<file path="src/rtl/shift_unit_seq.sv">
// Multi-cycle shift/rotate unit: SRA, RRC, LSR, LSL on a word or low-byte lane,
// up to STEP bits per cycle, producing {V,N,Z,C}.
module shift_unit_seq #(
  parameter int unsigned WORD = 16,
  parameter int unsigned STEP = 1
) (
  input  logic                    clk,
  input  logic                    rst_n,
  input  logic                    start,
  input  logic [1:0]              op,
  input  logic                    byte_mode,
  input  logic [$clog2(WORD):0]   amount,
  input  logic [3:0]              status_in,
  input  logic [WORD-1:0]         in,
  output logic                    busy,
  output logic                    done,
  output logic [WORD-1:0]         out,
  output logic [3:0]              status_out
);

  localparam int unsigned AW = $clog2(WORD) + 1;
  localparam logic [AW-1:0] StepW = AW'(STEP);

  localparam logic [1:0] OpSra = 2'b00;
  localparam logic [1:0] OpRrc = 2'b01;
  localparam logic [1:0] OpLsl = 2'b11;

  typedef enum logic [1:0] {StIdle, StShift, StDone} state_e;

  state_e          state_q, state_d;
  logic [1:0]      op_q, op_d;
  logic            bm_q, bm_d;
  logic [WORD-1:0] val_q, val_d;
  logic            c_q, c_d;
  logic [AW-1:0]   rem_q, rem_d;
  logic [WORD-1:0] out_q, out_d;
  logic [3:0]      status_q, status_d;

  logic [AW-1:0]   k;
  logic [WORD-1:0] sh_v;
  logic            sh_c;
  logic            lane_zero;
  logic            lane_msb;

  // One 1-bit step on the active lane; returns {carry_out, value}. Bits above the
  // byte lane pass through untouched.
  function automatic logic [WORD:0] shift1(input logic [WORD-1:0] v, input logic c,
                                           input logic [1:0] o, input logic bm);
    logic [WORD-1:0] r;
    logic            co;
    logic            msb;
    logic            fill;
    msb = bm ? v[7] : v[WORD-1];
    case (o)
      OpSra:   fill = msb;
      OpRrc:   fill = c;
      default: fill = 1'b0;
    endcase
    if (o == OpLsl) begin
      co = msb;
      r  = bm ? {v[WORD-1:8], v[6:0], 1'b0} : {v[WORD-2:0], 1'b0};
    end else begin
      co = v[0];
      r  = bm ? {v[WORD-1:8], fill, v[7:1]} : {fill, v[WORD-1:1]};
    end
    return {co, r};
  endfunction

  always_comb begin
    k = (rem_q < StepW) ? rem_q : StepW;
    sh_v = val_q;
    sh_c = c_q;
    for (int unsigned i = 0; i < STEP; i++) begin
      if (i < 32'(k)) {sh_c, sh_v} = shift1(sh_v, sh_c, op_q, bm_q);
    end
    lane_zero = bm_q ? (sh_v[7:0] == 8'd0) : (sh_v == '0);
    lane_msb  = bm_q ? sh_v[7] : sh_v[WORD-1];
  end

  always_comb begin
    state_d  = state_q;
    op_d     = op_q;
    bm_d     = bm_q;
    val_d    = val_q;
    c_d      = c_q;
    rem_d    = rem_q;
    out_d    = out_q;
    status_d = status_q;
    case (state_q)
      StIdle, StDone: begin
        state_d = StIdle;
        if (start) begin
          op_d  = op;
          bm_d  = byte_mode;
          val_d = in;
          c_d   = status_in[0];
          rem_d = amount;
          if (amount == '0) begin
            // Zero count is a pure pass-through of operand and flags.
            out_d    = in;
            status_d = status_in;
            state_d  = StDone;
          end else begin
            state_d = StShift;
          end
        end
      end
      StShift: begin
        val_d = sh_v;
        c_d   = sh_c;
        rem_d = rem_q - k;
        if (rem_d == '0) begin
          out_d    = sh_v;
          status_d = {1'b0, lane_msb, lane_zero, sh_c};
          state_d  = StDone;
        end
      end
      default: state_d = StIdle;
    endcase
  end

  always_ff @(posedge clk) begin
    if (!rst_n) begin
      state_q  <= StIdle;
      op_q     <= 2'b00;
      bm_q     <= 1'b0;
      val_q    <= '0;
      c_q      <= 1'b0;
      rem_q    <= '0;
      out_q    <= '0;
      status_q <= 4'b0000;
    end else begin
      state_q  <= state_d;
      op_q     <= op_d;
      bm_q     <= bm_d;
      val_q    <= val_d;
      c_q      <= c_d;
      rem_q    <= rem_d;
      out_q    <= out_d;
      status_q <= status_d;
    end
  end

  assign busy       = (state_q == StShift);
  assign done       = (state_q == StDone);
  assign out        = out_q;
  assign status_out = status_q;

endmodule

</file>
<file path="config.mk">
export PLATFORM = ihp-sg13g2
export DESIGN_NAME = shift_unit_seq
export DESIGN_NICKNAME = d
export VERILOG_FILES = /design/src/rtl/shift_unit_seq.sv
export SDC_FILE = /design/constraint.sdc
export NUM_CORES = 1
export LEC_CHECK = 0
export BUFFER_PORTS_ARGS = -buffer_cell sg13g2_buf_4
export CORE_UTILIZATION = 25
export DETAILED_ROUTE_END_ITERATION = 10
export GPL_ROUTABILITY_DRIVEN = 0
export PLACE_DENSITY = 0.45
export SYNTH_ARGS = -nofsm -noshare
export SYNTH_HDL_FRONTEND = slang
export SYNTH_SLANG_ARGS = --single-unit
</file>
<file path="constraint.sdc">
create_clock -name clk -period 2.5 [get_ports clk]
set_input_delay 0.375 -clock clk [delete_from_list [all_inputs] [get_ports clk]]
set_output_delay 0.375 -clock clk [all_outputs]
set_load 0.05 [all_outputs]
</file>
<file path="ihp-sg13g2_excerpts/config.mk">
# Excerpt of ihp-sg13g2/config.mk
# A value set with ?= is a default, which the design's own settings replace.
export DONT_USE_CELLS += \
sg13g2_lgcp_1 \
sg13g2_sighold \
sg13g2_slgcp_1 \
sg13g2_dfrbp_2
export MIN_ROUTING_LAYER    ?= Metal2
export MAX_ROUTING_LAYER    ?= Metal5
</file>
<file path="ihp-sg13g2_excerpts/tech.lef">
# Excerpt of ihp-sg13g2/lef/sg13g2_tech.lef
LAYER Metal1
  TYPE ROUTING ;
  DIRECTION HORIZONTAL ;
  PITCH 0.42 ;
  WIDTH 0.16 ;
END Metal1
LAYER Metal2
  TYPE ROUTING ;
  DIRECTION VERTICAL ;
  PITCH 0.48 ;
  WIDTH 0.20 ;
END Metal2
LAYER Metal3
  TYPE ROUTING ;
  DIRECTION HORIZONTAL ;
  PITCH 0.42 ;
  WIDTH 0.20 ;
END Metal3
LAYER Metal4
  TYPE ROUTING ;
  DIRECTION VERTICAL ;
  PITCH 0.48 ;
  WIDTH 0.20 ;
END Metal4
LAYER Metal5
  TYPE ROUTING ;
  DIRECTION HORIZONTAL ;
  PITCH 0.42 ;
  WIDTH 0.20 ;
END Metal5
# Excerpt of ihp-sg13g2/lef/sg13g2_stdcell.lef
SITE CoreSite
  CLASS CORE ;
  SIZE 0.48 BY 3.78 ;
END CoreSite
</file>
<file path="ihp-sg13g2_excerpts/setRC.tcl">
# Excerpt of ihp-sg13g2/setRC.tcl
# Resistance in kohm and capacitance in pF, per um of wire. Final timing uses extracted values instead.
set_layer_rc -layer Metal2 -resistance 2.53519E-03 -capacitance 1.69121E-04
set_layer_rc -layer Metal3 -resistance 1.54329E-03 -capacitance 1.82832E-04
set_layer_rc -layer Metal4 -resistance 6.31424E-04 -capacitance 1.66454E-04
set_layer_rc -layer Metal5 -resistance 6.84051E-04 -capacitance 8.57431E-05
set_wire_rc -signal -resistance 2.07259E-03 -capacitance 1.73072E-04
set_wire_rc -clock -resistance 2.48603E-03 -capacitance 1.44812E-04
</file>
<file path="ihp-sg13g2_excerpts/cells.lib">
/* Parts of the Liberty data used for synthesis and timing (excerpt, values as in the source).
   Cells: for some kinds of gate, the type with the most instances after synthesis of the first run.
   It also covers part of the worst setup path after synthesis of the first run. Delay tables are
   given for some arcs of that path. Further tables are examples, with their first few index points
   only. Everything else is left out. */
/* ihp-sg13g2/lib/sg13g2_stdcell_typ_1p20V_25C.lib */
library (sg13g2_stdcell_typ_1p20V_25C) {
  delay_model : table_lookup;
  capacitive_load_unit (1,pf);
  leakage_power_unit : "1pW";
  time_unit : "1ns";
  voltage_unit : "1V";
  input_threshold_pct_fall : 50;
  input_threshold_pct_rise : 50;
  nom_temperature : 25;
  nom_voltage : 1.2;
  output_threshold_pct_fall : 50;
  output_threshold_pct_rise : 50;
  slew_lower_threshold_pct_fall : 20;
  slew_lower_threshold_pct_rise : 20;
  slew_upper_threshold_pct_fall : 80;
  slew_upper_threshold_pct_rise : 80;
  operating_conditions (sg13g2_stdcell_typ_1p20V_25C) {
    process : 1;
    temperature : 25;
    voltage : 1.2;
  }
  lu_table_template (TIMING_DELAY_7x7ds1) {
    variable_1 : input_net_transition;
    variable_2 : total_output_net_capacitance;
  }
  power_lut_template (passive_POWER_7x1ds1) {
    variable_1 : input_transition_time;
  }
  cell (sg13g2_a21oi_1) {
    area : 9.072;
    pin (Y) {
      direction : "output";
      function : "!((A1*A2)+B1)";
      max_capacitance : 0.3;
      timing () {
        related_pin : "A2";
        timing_sense : negative_unate;
        timing_type : combinational;
        cell_fall (TIMING_DELAY_7x7ds1) {
          index_1 ("0.0186, 0.0966, 0.174, 0.3294, 0.6408, 1.263, 2.5074");
          index_2 ("0.001, 0.0234, 0.039, 0.0648, 0.108, 0.18, 0.3");
          values ( \
            "0.0437264, 0.138243, 0.202253, 0.307777, 0.484323, 0.777835, 1.26719", \
            "0.0725252, 0.175583, 0.240124, 0.345771, 0.522307, 0.816419, 1.30523", \
            "0.0914559, 0.207923, 0.275062, 0.381905, 0.558629, 0.85247, 1.34211", \
            "0.117786, 0.261257, 0.336195, 0.449849, 0.629933, 0.924408, 1.41415", \
            "0.153592, 0.344823, 0.436272, 0.566693, 0.762833, 1.06775, 1.55973", \
            "0.200996, 0.46861, 0.587389, 0.752247, 0.983912, 1.32493, 1.84301", \
            "0.265774, 0.637842, 0.805929, 1.027, 1.32473, 1.73945, 2.33171" \
          );
        }
      }
    }
    pin (A1) {
      direction : "input";
      capacitance : 0.00301392;
      rise_capacitance : 0.00298592;
      fall_capacitance : 0.00304192;
    }
    pin (A2) {
      direction : "input";
      capacitance : 0.00304949;
      rise_capacitance : 0.00309582;
      fall_capacitance : 0.00300316;
    }
    pin (B1) {
      direction : "input";
      capacitance : 0.00287829;
      rise_capacitance : 0.0029488;
      fall_capacitance : 0.00280779;
    }
  }
  cell (sg13g2_dfrbpq_1) {
    area : 48.9888;
    cell_leakage_power : 510.516;
    pin (Q) {
      direction : "output";
      function : "IQ";
      max_capacitance : 0.3;
    }
    pin (CLK) {
      direction : "input";
      capacitance : 0.00276968;
      rise_capacitance : 0.00296935;
      fall_capacitance : 0.00253673;
      internal_power () {
        rise_power (passive_POWER_7x1ds1) {
          index_1 ("0.0186, 0.0966, 0.174");
          values ( \
            "0.0110468, 0.0106605, 0.0106869" \
          );
        }
      }
    }
    pin (D) {
      direction : "input";
      capacitance : 0.00141962;
      rise_capacitance : 0.00140953;
      fall_capacitance : 0.00142972;
    }
    pin (RESET_B) {
      direction : "input";
      capacitance : 0.00508666;
      rise_capacitance : 0.00509659;
      fall_capacitance : 0.00507838;
    }
    ff (IQ,IQN) {
      clear : "RESET_B'";
      clocked_on : "CLK";
      next_state : "D";
    }
  }
  cell (sg13g2_mux2_1) {
    area : 18.144;
    cell_leakage_power : 246.339;
    pin (X) {
      direction : "output";
      function : "(!S*A0)+(S*A1)";
      max_capacitance : 0.3;
    }
    pin (A0) {
      direction : "input";
      capacitance : 0.00278055;
      rise_capacitance : 0.00282301;
      fall_capacitance : 0.00273808;
    }
    pin (A1) {
      direction : "input";
      capacitance : 0.00288461;
      rise_capacitance : 0.0029269;
      fall_capacitance : 0.00284232;
    }
    pin (S) {
      direction : "input";
      capacitance : 0.00505031;
      rise_capacitance : 0.00509659;
      fall_capacitance : 0.00500403;
    }
  }
  cell (sg13g2_nor2_1) {
    area : 7.2576;
    cell_leakage_power : 82.9235;
    pin (Y) {
      direction : "output";
      function : "!(A+B)";
      max_capacitance : 0.3;
    }
    pin (A) {
      direction : "input";
      capacitance : 0.00304068;
      rise_capacitance : 0.00301218;
      fall_capacitance : 0.00306918;
    }
    pin (B) {
      direction : "input";
      capacitance : 0.00291906;
      rise_capacitance : 0.00299277;
      fall_capacitance : 0.00284534;
    }
  }
  cell (sg13g2_nor4_1) {
    area : 10.8864;
    pin (Y) {
      direction : "output";
      function : "!(A+B+C+D)";
      max_capacitance : 0.3;
      timing () {
        related_pin : "A";
        timing_sense : negative_unate;
        timing_type : combinational;
        cell_rise (TIMING_DELAY_7x7ds1) {
          index_1 ("0.0186, 0.0966, 0.174, 0.3294, 0.6408, 1.263, 2.5074");
          index_2 ("0.001, 0.0234, 0.039, 0.0648, 0.108, 0.18, 0.3");
          values ( \
            "0.11587, 0.382602, 0.56597, 0.868755, 1.37557, 2.22015, 3.62772", \
            "0.141161, 0.408673, 0.592505, 0.895954, 1.40331, 2.24826, 3.6561", \
            "0.158012, 0.427982, 0.612178, 0.915749, 1.42368, 2.26837, 3.67606", \
            "0.18102, 0.462158, 0.646941, 0.950795, 1.46273, 2.30383, 3.71338", \
            "0.208862, 0.519243, 0.710474, 1.01744, 1.52613, 2.37165, 3.78028", \
            "0.236476, 0.607658, 0.814623, 1.13724, 1.65633, 2.50466, 3.91235", \
            "0.267911, 0.735866, 0.97832, 1.33281, 1.88841, 2.76148, 4.1777" \
          );
        }
      }
    }
    pin (A) {
      direction : "input";
      capacitance : 0.00298675;
      rise_capacitance : 0.0029524;
      fall_capacitance : 0.00302109;
    }
    pin (B) {
      direction : "input";
      capacitance : 0.003003;
      rise_capacitance : 0.00299387;
      fall_capacitance : 0.00301212;
    }
    pin (C) {
      direction : "input";
      capacitance : 0.00297233;
      rise_capacitance : 0.00298617;
      fall_capacitance : 0.00295848;
    }
    pin (D) {
      direction : "input";
      capacitance : 0.00283259;
      rise_capacitance : 0.00292446;
      fall_capacitance : 0.00274073;
    }
  }
  cell (sg13g2_or4_1) {
    area : 14.5152;
    pin (X) {
      direction : "output";
      function : "(A+B+C+D)";
      max_capacitance : 0.3;
      timing () {
        related_pin : "B";
        timing_sense : positive_unate;
        timing_type : combinational;
        cell_fall (TIMING_DELAY_7x7ds1) {
          index_1 ("0.0186, 0.0966, 0.174, 0.3294, 0.6408, 1.263, 2.5074");
          index_2 ("0.001, 0.0234, 0.039, 0.0648, 0.108, 0.18, 0.3");
          values ( \
            "0.181325, 0.268258, 0.309495, 0.371542, 0.469797, 0.630878, 0.897487", \
            "0.207851, 0.294941, 0.336359, 0.39829, 0.496781, 0.65741, 0.924235", \
            "0.227657, 0.315357, 0.35701, 0.419156, 0.517663, 0.678368, 0.945088", \
            "0.258387, 0.349032, 0.391333, 0.45422, 0.553224, 0.714335, 0.981001", \
            "0.302247, 0.398725, 0.442148, 0.507058, 0.606433, 0.768389, 1.03559", \
            "0.357029, 0.466293, 0.512459, 0.57855, 0.680087, 0.842298, 1.10993", \
            "0.432133, 0.563084, 0.615348, 0.686853, 0.790873, 0.955316, 1.22272" \
          );
        }
      }
    }
    pin (A) {
      direction : "input";
      capacitance : 0.00258785;
      rise_capacitance : 0.00260102;
      fall_capacitance : 0.00257468;
    }
    pin (B) {
      direction : "input";
      capacitance : 0.00249715;
      rise_capacitance : 0.00253225;
      fall_capacitance : 0.00246206;
    }
    pin (C) {
      direction : "input";
      capacitance : 0.00246439;
      rise_capacitance : 0.00251537;
      fall_capacitance : 0.00241342;
    }
    pin (D) {
      direction : "input";
      capacitance : 0.00238229;
      rise_capacitance : 0.00248657;
      fall_capacitance : 0.00227801;
    }
  }
}
</file>
Word level (Yosys, flattened, before mapping)
Index checks and enable logic that the tools add are counted.
{"block": "op_classes", "shift": 0, "div_mod_pow": 0, "n_mul": 0, "muxes": 29, "reduce_logical": 11, "magnitude_cmp": 2, "add_sub_neg": 1, "n_eq_ne": 7, "n_bitwise": 0}
{"operator": "16-bit two-way mux", "n": 8}
{"operator": "16-bit one-hot mux with 2 select lines", "n": 2}
{"operator": "16-bit logical NOT", "n": 1}
{"operator": "4-bit two-way mux", "n": 3}
{"operator": "5-bit logical NOT", "n": 2}
{"operator": "5-bit two-way mux", "n": 2}
{"operator": "5-bit one-hot mux with 2 select lines", "n": 1}
{"operator": "8-bit logical NOT", "n": 1}
{"operator": "4-bit one-hot mux with 2 select lines", "n": 1}
{"operator": "1-bit two-way mux", "n": 6}
{"operator": "2-bit two-way mux", "n": 3}
{"operator": "1-bit by 5-bit less-than comparator with 1-bit output (first input constant)", "n": 1}
{"operator": "5-bit by 1-bit less-than comparator with 1-bit output (second input constant)", "n": 1}
{"operator": "5-bit subtractor", "n": 1}
{"operator": "2-bit by 1-bit equality test with 1-bit output (second input constant)", "n": 2}
{"operator": "2-bit equality test (second input constant)", "n": 2}
{"operator": "2-bit logical NOT", "n": 2}
{"operator": "2-bit inequality test (second input constant)", "n": 2}
{"operator": "1-bit one-hot mux with 2 select lines", "n": 2}
{"operator": "2-bit one-hot mux with 2 select lines", "n": 1}
{"operator": "2-bit AND reduction", "n": 2}
{"operator": "4-bit AND reduction", "n": 1}
{"operator": "2-bit by 1-bit inequality test with 1-bit output (second input constant)", "n": 1}
{"operator": "2-bit nonzero test", "n": 1}
{"operator": "2-bit OR reduction", "n": 1}
{"block": "word_totals", "output_inout_bits": 22, "mem_bits_ro": 0, "n_memories": 0, "register_bits": 47, "latch_bits": 0, "input_bits": 31, "wordCells": 58, "mem_bits_rw": 0}

Logic depth before layout (Yosys ltp)
Gate-level depths: netlist of the first run.
{"block": "depth", "word_depth": 9, "ltp_mapped": 9, "ltp_nobuf": 6}

Worst setup path after synthesis of the first run
No wires, ideal clock.
{"block": "synth_timing", "path_type": "input-to-reg", "startpoint": "in amount[2]", "endpoint": "reg status_q[1] (netlist: status_out[1])", "setup_ps": 127, "arrival_ps": 1171, "path_buffers": 0, "cell_stages": 6, "t_required_ps": 2373, "slack_ps": 1202, "path_cell_list": "nor4_1 -> a21oi_1 -> o21ai_1 -> nand4_1 -> or4_1 -> o21ai_1"}
{"block": "synth_between", "elab_chain_len": 3}
{"item": "start, declared", "line": "12", "text": "input logic [$clog2(WORD):0] amount,"}
{"item": "5-bit logical NOT", "line": "98", "text": "if (amount == '0) begin"}
{"item": "2-bit inequality test (no source line)"}
{"item": "4-bit AND reduction (no source line)"}
{"item": "end signal, assigned", "line": "140", "text": "status_q <= status_d;"}
{"item": "end, declared", "line": "37", "text": "logic [3:0] status_q, status_d;"}
No other way between the ends.
A chain may end at the register's enable or synchronous reset.

Final worst setup path of the first run
{"block": "layout_timing", "startpoint": "reg rem_q[0]", "endpoint": "reg status_q[1] (netlist: status_out[1])"}
{"block": "layout_between", "elab_chain_len": 8, "word_cells_on_any_way": 13, "cone_classes": "1 x add/sub; 2 x order compare; 1 x eq/ne; 5 x mux; 4 x reduce/logical"}
{"item": "start, declared", "line": "35", "text": "logic [AW-1:0] rem_q, rem_d;"}
{"item": "start signal, assigned", "line": "138", "text": "rem_q <= rem_d;"}
{"item": "5-bit by 1-bit less-than comparator with 1-bit output", "line": "70", "text": "k = (rem_q < StepW) ? rem_q : StepW;"}
{"item": "5-bit two-way mux", "line": "70"}
{"item": "1-bit by 5-bit less-than comparator with 1-bit output", "line": "74", "text": "if (i < 32'(k)) {sh_c, sh_v} = shift1(sh_v, sh_c, op_q, bm_q);"}
{"item": "16-bit two-way mux", "line": "74"}
{"item": "16-bit logical NOT or 8-bit logical NOT (tied branches)", "line": "76", "text": "lane_zero = bm_q ? (sh_v[7:0] == 8'd0) : (sh_v == '0);"}
{"item": "1-bit two-way mux", "line": "76"}
{"item": "4-bit two-way mux", "line": "112", "text": "if (rem_d == '0) begin"}
{"item": "4-bit one-hot mux with 2 select lines", "line": "89", "text": "case (state_q)"}
Several ways; a longest one is shown, not always the timed one. The select of a mux whose other input is x is not followed.

The excerpt's cells in the synthesized netlist of the first run
{"cell_type": "nor2_1", "n": 65, "total_area_um2": 471.7}
{"cell_type": "dfrbpq_1", "n": 47, "total_area_um2": 2302.5}
{"cell_type": "mux2_1", "n": 38, "total_area_um2": 689.5}
{"cell_type": "a21oi_1", "n": 21, "total_area_um2": 190.5}
{"cell_type": "nor4_1", "n": 7, "total_area_um2": 76.2}
{"cell_type": "or4_1", "n": 2, "total_area_um2": 29.0}
{"cell_type": "types not in the excerpt (26)", "n": 159, "total_area_um2": 1560.3}
{"cell_type": "total", "n": 339, "total_area_um2": 5319.7}

Worst setup path after synthesis of the first run, arc by arc
No wires, ideal clock.
{"block": "synth_launch", "path_type": "input-to-reg", "port_arrival_ns": 0.3750}
{"cell_type": "nor4_1", "arc": "A to Y", "edges": "fall to rise", "input_transition_ns": 0.0000, "fanout": 2, "load_cap_pF": 0.0062, "cell_delay_ns": 0.1716, "out_arrival_ns": 0.5466}
{"cell_type": "a21oi_1", "arc": "A2 to Y", "edges": "rise to fall", "input_transition_ns": 0.1642, "fanout": 2, "load_cap_pF": 0.0091, "cell_delay_ns": 0.1307, "out_arrival_ns": 0.6773}
{"cell_type": "o21ai_1", "arc": "A1 to Y", "edges": "fall to rise", "input_transition_ns": 0.0874, "fanout": 1, "load_cap_pF": 0.0031, "cell_delay_ns": 0.1073, "out_arrival_ns": 0.7846}
{"cell_type": "nand4_1", "arc": "C to Y", "edges": "rise to fall", "input_transition_ns": 0.0729, "fanout": 1, "load_cap_pF": 0.0025, "cell_delay_ns": 0.1089, "out_arrival_ns": 0.8935}
{"cell_type": "or4_1", "arc": "B to X", "edges": "fall to fall", "input_transition_ns": 0.0702, "fanout": 1, "load_cap_pF": 0.0032, "cell_delay_ns": 0.2072, "out_arrival_ns": 1.1007}
{"cell_type": "o21ai_1", "arc": "A2 to Y", "edges": "fall to rise", "input_transition_ns": 0.0426, "fanout": 1, "load_cap_pF": 0.0014, "cell_delay_ns": 0.0705, "out_arrival_ns": 1.1712}
{"block": "synth_capture", "arrival_ns": 1.1712, "t_required_ns": 2.3730, "slack_ns": 1.2018}

==> results.md, run 1 <==
- Fin. Hold Viols: 0
- Final min period: 1.64 ns
- Area growth, synth to finish: 25.0%
- Max cap viols: 0
- Quantity of gates resized following cts: 0
- Die area: 0.0327 mm²
- Antenna violations before repair: 0
- Status: completed
- Initial Utilization: 0.255
- Finished Layout Cells: 456
- Final ANT Viol Nets: 0
- Global route overflow: 0
- TritonRoute pass-1 iters: 5
- CP Class: reg -> reg
- Chip height: 181 µm
- Worst skew pair latency: 0.18 ns
- Crit. End Element: flip-flop
- Placed insts: 446
- Synthesized area per cell: 15.7 µm²
- Yosys reg bits: 47
- Post-route setup TNS: 0 ns
- First-pass GRT wire length: 19.2 mm
- Startpoint types: flip-flop
- Clock buffer count from CTS: 9
- # rows: 38
- Synth warn: 1
- Top_reg_cell synth: dfrbpq_1
- Count of distinct cell types in the synthesized netlist: 32
- Number of global-route vias before repair: 2831
- Clock Skews: 0.00399 ns
- Top post-synthesis cells by area: dfrbpq_1, mux2_1, nor2_1
- Layout fillers: 1402
- Commonest cells post-synth: nor2_1, dfrbpq_1, mux2_1, nor3_1, nand2_1
- Max-fanout violation count: 0
- Relative slew slack: 0.881
- Root buf cell: buf_8
- Top cell type's share of synthesized area: 0.433
- CTS tree: built
- Die extent in x: 181 µm
- WP data arrival: 1.67 ns
- DR WL/cell: 26.9 µm
- CORE AREA: 0.0209 mm²
- Share of post-route cells with drive strength above 1: 0.164
- FMAX: 611 MHz
- Slowest-stage cell, CP: nor3_2
- Tapcell count: 0
- TritonCTS Sinks: 47
- I/O pins: 53
- Iter 0 DRT Violations: 155
- Reg clk slew, reported paths: 0.03 ns
- Largest net degree at the start of global routing: 9
- ANT cells: 0
- Worst Hold Class: reg -> reg
- Design Area, Final: 0.00665 mm²
- RSZ-0062 raised after global routing: false
- Final worst-path cycle share: 0.655
- Post-synth top area cell: dfrbpq_1
- Slew Limit Fails: 0
- Max Root-Sink Buffers: 2
- Worst-Margin Slew: 0.298 ns
- IO buf count: 52
- Static Leak: 918 nW
- Power per Cell Area: 307 mW/mm²
- Final WL: 12.3 mm
- Post-route DRC: 0
- GRT Total Usage: 0.0518
- Max incr delay on CP: 0.28 ns
- CP most frequent cell: a21oi_1
- Vias per cell: 5.73
- CP bufs+invs: 1
- Final setup fails: 0
- CP max FO: 8
- Cell count after synthesis: 339
- Count leader, synth: nor2_1
- CP Data Required Time: 2.54 ns
- Max VDD drop: 2.66 mV
- DR vias: 2615
- CP top delay family: compound AO/OA/AOI/OAI gates
- Total setup buffers inserted after CTS: 0
- Placed inst area: 0.00643 mm²
- DP HPWL: 9.94 mm
- Sequential fraction of the synthesis area: 0.433
- CTS H-tree depth: 3
- Crit-path cells: nor3_2 -> a21oi_1 -> buf_1 -> mux2_1 -> a221oi_1 -> a21oi_1 -> o21ai_1
- Mapped cell area: 0.00532 mm²
- Cts-stage hold buffer count: 0
- Nets: 488
cells by family (layout without fill, tap and decap cells):
kind of cell           after synthesis  after routing  share of synthesized area
AO/OA/AOI/OAI                       45             45                     0.0870
buffers and inverters               26             97                     0.0406
flip-flops                          47             47                      0.433
multiplexers                        46             46                      0.160
other                                1             47                    0.00136
AND/OR/NAND/NOR                    174            174                      0.279
cell usage in the layout, fill, tap and decap left out:
| cell | count |
|---|---|
| nor2_1 | 65 |
| buf_4 | 52 |
| dfrbpq_1 | 47 |
| tiehi | 47 |
| mux2_1 | 38 |
| nor3_1 | 34 |
| buf_1 | 28 |
| nand2_1 | 26 |
| a21oi_1 | 21 |
| o21ai_1 | 12 |
| nand3_1 | 9 |
| buf_8 | 9 |
| inv_1 | 8 |
| mux2_2 | 8 |
| nor4_1 | 7 |
| a221oi_1 | 7 |
| nor2b_1 | 5 |
| and2_1 | 5 |
| nand2b_1 | 4 |
| or2_1 | 4 |
| and3_1 | 3 |
| or4_1 | 2 |
| nor2_2 | 2 |
| a21o_1 | 2 |
| a22oi_1 | 2 |
| nand3b_1 | 2 |
| or3_1 | 2 |
| nor3_2 | 1 |
| nand2_2 | 1 |
| or3_2 | 1 |
| a21oi_2 | 1 |
| nand4_1 | 1 |
flip-flops by register name, summed over array words and instances (netlist names):
register    cells
bm_q            1
status_out      4
op_q            2
val_q          16
c_q             1
out            16
rem_q           5
state_q         2
worst register-to-register path, delay by kind of cell, from the launching register on:
kind                   cells  stage delay (ns)
AND/OR/NAND/NOR            1             0.28
AO/OA/AOI/OAI              4             0.60
flip-flops                 1             0.22
multiplexers               1             0.19
buffers and inverters      1             0.21
metal layers:
metal,GRT usage,vias to the layer above,wire [µm]
Metal5,0,-,17
Metal3,0.0820,57,5370
Metal1,-,1414,-
Metal2,0.131,1142,6620
Metal4,0,2,260
power by group:
| part | internal [mW] | total, mW | switching (mW) |
|---|---|---|---|
| Clock | 0.266 | 0.458 | 0.191 |
| Sequential | 1.10 | 1.15 | 0.0493 |
| Combinational | 0.200 | 0.432 | 0.233 |
area by class of cell:
class | count | area, µm² | area share
Multi-Input combinational cell | 265 | 2790 | 0.420
Sequential cell | 47 | 2300 | 0.346
Timing Repair Buffer | 80 | 958 | 0.144
Tie cell | 47 | 341 | 0.0513
Clock buffer | 9 | 212 | 0.0319
Inverter | 7 | 38.1 | 0.00573
Clock inverter | 1 | 5.44 | 0.000818
metrics by stage:
step,worst slack [ns],power [mW],hold slack (ns),util
final,0.862,2.04,0.298,0.318
after global routing,0.733,2.14,0.315,0.318
after CTS,0.883,2.07,0.305,0.318
after detailed placement,0.820,1.60,0.295,0.308
after global placement,0.837,1.60,0.292,0.308
after floorplan,1.20,1.45,0.292,-
path summary, 6_finish.rpt:
path	startpoint	to	slack, ns	depth (start not counted)
setup / recovery	rem_q[0]$_SDFFE_PN0P_	status_out[1]$_SDFFE_PN0P_	0.86	7
hold / removal	out[7]$_SDFFE_PN0P_	out[7]$_SDFFE_PN0P_	0.30	2
setup reg to reg	rem_q[0]$_SDFFE_PN0P_	status_out[1]$_SDFFE_PN0P_	0.86	7
hold reg to reg	out[7]$_SDFFE_PN0P_	out[7]$_SDFFE_PN0P_	0.30	2
(Power assumes the default switching activity.)
==> run 2: changes to the inputs <==
--- a/config.mk
+++ b/config.mk
@@ -5,11 +5,12 @@
 export SDC_FILE = /design/constraint.sdc
 export NUM_CORES = 1
 export LEC_CHECK = 0
+export ABC_AREA = 1
 export BUFFER_PORTS_ARGS = -buffer_cell sg13g2_buf_4
 export CORE_UTILIZATION = 25
 export DETAILED_ROUTE_END_ITERATION = 10
 export GPL_ROUTABILITY_DRIVEN = 0
-export PLACE_DENSITY = 0.45
+export PLACE_DENSITY = 0.46
 export SYNTH_ARGS = -nofsm -noshare
 export SYNTH_HDL_FRONTEND = slang
 export SYNTH_SLANG_ARGS = --single-unit
==> constraint.sdc (replaced) <==
create_clock -name clk -period 1.51 [get_ports clk]
set_input_delay 0.2265 -clock clk [delete_from_list [all_inputs] [get_ports clk]]
set_output_delay 0.2265 -clock clk [all_outputs]
set_load 0.05 [all_outputs]
==> results.md, run 2 <==
- Status: completed
- Total power: 3.42 mW (+67%)
- Area growth, synth to finish: 27.7%
- Final WL: 12.0 mm (-2.2%)
- Antenna violations before repair: 0 (unchanged)
- CP bufs+invs: 2 (+1)
- TritonRoute pass-1 iters: 4 (-1)
- Seq. cell area: 0.00230 mm² (unchanged)
- Commonest cells post-synth: o21ai_1, nand2_1, a21oi_1, dfrbpq_1, nor2_1
- Clock buffer count from CTS: 9 (unchanged)
- RSZ-0062 raised after global routing: false
- Mapped cell area: 0.00495 mm² (-7.0%)
- First-pass GRT wire length: 18.7 mm (-2.4%)
- Most frequent cells in the layout: o21ai_1, nand2_1, a21oi_1, buf_4
- Hold path cells: 3 (+1)
- Max Root-Sink Buffers: 2 (unchanged)
- Crit. End Element: flip-flop
- Startpoint types: flip-flop
- CP Data Required Time: 1.56 ns (-0.98 ns)
- FMAX: 743 MHz (+22%)
- Clock Skews: 0.00447 ns (+0.000476 ns)
- Yosys reg bits: 47 (unchanged)
- Iter 0 DRT Violations: 127 (-18%)
- Hold_ws: 0.242 ns (-0.0568 ns)
- Static Leak: 819 nW (-11%)
- Final worst-path cycle share: 0.892 (+0.237)
- Max VDD drop: 5.99 mV (+130%)
- Final ANT Viol Nets: 0 (unchanged)
- ANT cells: 0 (unchanged)
- Initial Utilization: 0.260 (+0.00487)
- I/O pins: 53 (unchanged)
- Crit-path cells: inv_1 -> buf_1 -> nand2_1 -> nand3_1 -> nand2_1 -> nor2_1 -> o21ai_1 -> o21ai_1 -> nor2_1 -> o21ai_1 -> nor2b_1
- Fin. Hold Viols: 0 (unchanged)
- Tapcell count: 0 (unchanged)
- Share of post-route cells with drive strength above 1: 0.174 (+0.00953)
- Top post-synthesis cells by area: dfrbpq_1, o21ai_1, a21oi_1
- Final setup fails: 0 (unchanged)
- Post-route setup TNS: 0 ns (unchanged)
- Die area: 0.0309 mm² (-5.6%)
- TritonCTS Sinks: 47 (unchanged)
- Multi-input gate area: 0.00226 mm² (-19%)
- Count leader, synth: o21ai_1
- Chip height: 176 µm (-2.9%)
- Post-route DRC: 0 (unchanged)
- # rows: 36 (-5.3%)
- Vias per cell: 5.47 (-4.7%)
- Root buf cell: buf_8
- Max-fanout violation count: 0 (unchanged)
- Power per Cell Area: 540 mW/mm² (+76%)
- Max incr delay on CP: 0.18 ns (-0.10 ns)
- Slew Limit Fails: 0 (unchanged)
- WP data arrival: 1.40 ns (-0.27 ns)
- Worst skew pair latency: 0.18 ns (about the same)
- Worst Hold Class: in -> reg
- Slowest-stage cell, CP: dfrbpq_1
- Worst-Margin Slew: 0.216 ns (-0.0823 ns)
- Reg clk slew, reported paths: 0.03 ns (about the same)
- DP HPWL: 9.82 mm (-1.2%)
- CORE AREA: 0.0191 mm² (-8.7%)
- Post-synth top area cell: dfrbpq_1
- Commonest non-fill, non-tap cell in the layout: o21ai_1
- Nets: 509 (+4.3%)
- DR WL/cell: 25.1 µm (-6.5%)
- Sequential fraction of the synthesis area: 0.465 (+0.0324)
- GRT Total Usage: 0.0548 (+0.00302)
- Count of distinct cell types in the synthesized netlist: 25 (-22%)
- CP max FO: 8 (unchanged)
- Layout fillers: 1312 (-6.4%)
- Largest net degree at the start of global routing: 9 (unchanged)
- R2R Setup Slk: 0.16 ns (-0.70 ns)
- Final min period: 1.35 ns (-0.291 ns)
- Max cap viols: 0 (unchanged)
- CTS H-tree depth: 3 (unchanged)
- Die extent in x: 176 µm (-2.9%)
- Top_reg_cell synth: dfrbpq_1
- CTS tree: built
- CP most frequent cell: o21ai_1
- Relative slew slack: 0.914 (+0.0328)
- Cell count after synthesis: 351 (+3.5%)
- IO buf count: 52 (unchanged)
- Critical R2R Launch: bm_q$_SDFFE_PN0P_
- FF-to-FF path depth: 11 (+4)
- Hold Startpoint: status_in[3]
- Synthesized area per cell: 14.1 µm² (-10%)
- Synth warn: 1 (unchanged)
- Top cell type's share of synthesized area: 0.465 (+0.0324)
- Worst R2R End: status_out[2]$_SDFFE_PN0P_
- WHS Endpoint: status_out[3]$_SDFFE_PN0P_
- Number of global-route vias before repair: 2804 (-0.95%)
- DR vias: 2607 (-0.31%)
- Global route overflow: 0 (unchanged)
- CP Class: reg -> reg
- CP top delay family: simple AND/OR/NAND/NOR gates
-- run 2: cell count changes after synthesis, moves of 5 or more --
cell      previous run  this run
nand2_1             26        59
nor4_1               7         0
nor2_1              65        22
mux2_2               8         0
nor3_1              34         5
o21ai_1             12        65
a21oi_1             21        53
a221oi_1             7         2
nand3_1              9        18
mux2_1              38         0
inv_1                7        18
-- run 2: area by class of cell --
class	count	share of cell area
tie cells	47	0.0540
flip-flops and latches	47	0.364
clock buffers	9	0.0336
multi-input cells	258	0.357
clock inverters	1	0.000861
repair buffers	92	0.167
inverters	23	0.0230
-- run 2: logic make-up after synthesis --
family	Yosys count	synth area share
other	1	0.00147
AOI/OAI and AO/OA	126	0.235
buffers and inverters	45	0.0773
and+or+nand+nor	132	0.221
DFF	47	0.465
-- run 2: metrics by stage --
step / util / setup WS, ns / cell area, µm² / std cells
after floorplan: - / 0.403 / 5280 / 397
after global placement: 0.318 / 0.119 / 6070 / 463
after detailed placement: 0.318 / 0.117 / 6070 / 463
after CTS: 0.330 / 0.116 / 6290 / 473
after global routing: 0.331 / 0.0213 / 6320 / 477
final: 0.331 / 0.163 / 6320 / 477
-- run 2: layer usage --
layer   vias up  global-route usage  routed length (µm)
Metal5        -                   0                   0
Metal4        0                   0                 167
Metal3       24              0.0876                5540
Metal2     1147               0.137                6290
Metal1     1436                   -                   -
-- run 2: worst register-to-register path, stage by stage, from the launching register on --
cell and delay, ns:
dfrbpq_1 0.18, inv_1 0.04, buf_1 0.17, nand2_1 0.13, nand3_1 0.06, nand2_1 0.08, nor2_1 0.07, o21ai_1 0.06
o21ai_1 0.09, nor2_1 0.07, o21ai_1 0.14, nor2b_1 0.13
-- run 2: how the worst max path moves through the flow --
stage / start / end / slack [ns] / cells after the start
final: bm_q$_SDFFE_PN0P_ / status_out[2]$_SDFFE_PN0P_ / 0.16 / 11
after global routing: rem_q[2]$_SDFFE_PN0P_ / status_out[1]$_SDFFE_PN0P_ / 0.02 / 11
after CTS: rem_q[2]$_SDFFE_PN0P_ / status_out[1]$_SDFFE_PN0P_ / 0.12 / 12
after detailed placement: amount[3] / status_out[2]$_SDFFE_PN0P_ / 0.12 / 9
after global placement: amount[3] / status_out[2]$_SDFFE_PN0P_ / 0.12 / 9
after floorplan: amount[3] / out[12]$_SDFFE_PN0P_ / 0.40 / 9
-- run 2: where the power goes --
| group | internal, mW | total (mW) | switching [mW] |
|---|---|---|---|
| logic | 0.259 | 0.714 | 0.455 |
| clock network | 0.441 | 0.792 | 0.350 |
| registers | 1.84 | 1.91 | 0.0653 |
| total | 2.54 | 3.42 | 0.870 |
-- run 2: repair_timing --
item / 4_1_cts / 5_1_grt
gates resized for setup: 0 / 1
hold buffers: 0 / 0
endpoints found under the setup margin: 0 / 1
setup buffers: 0 / 4
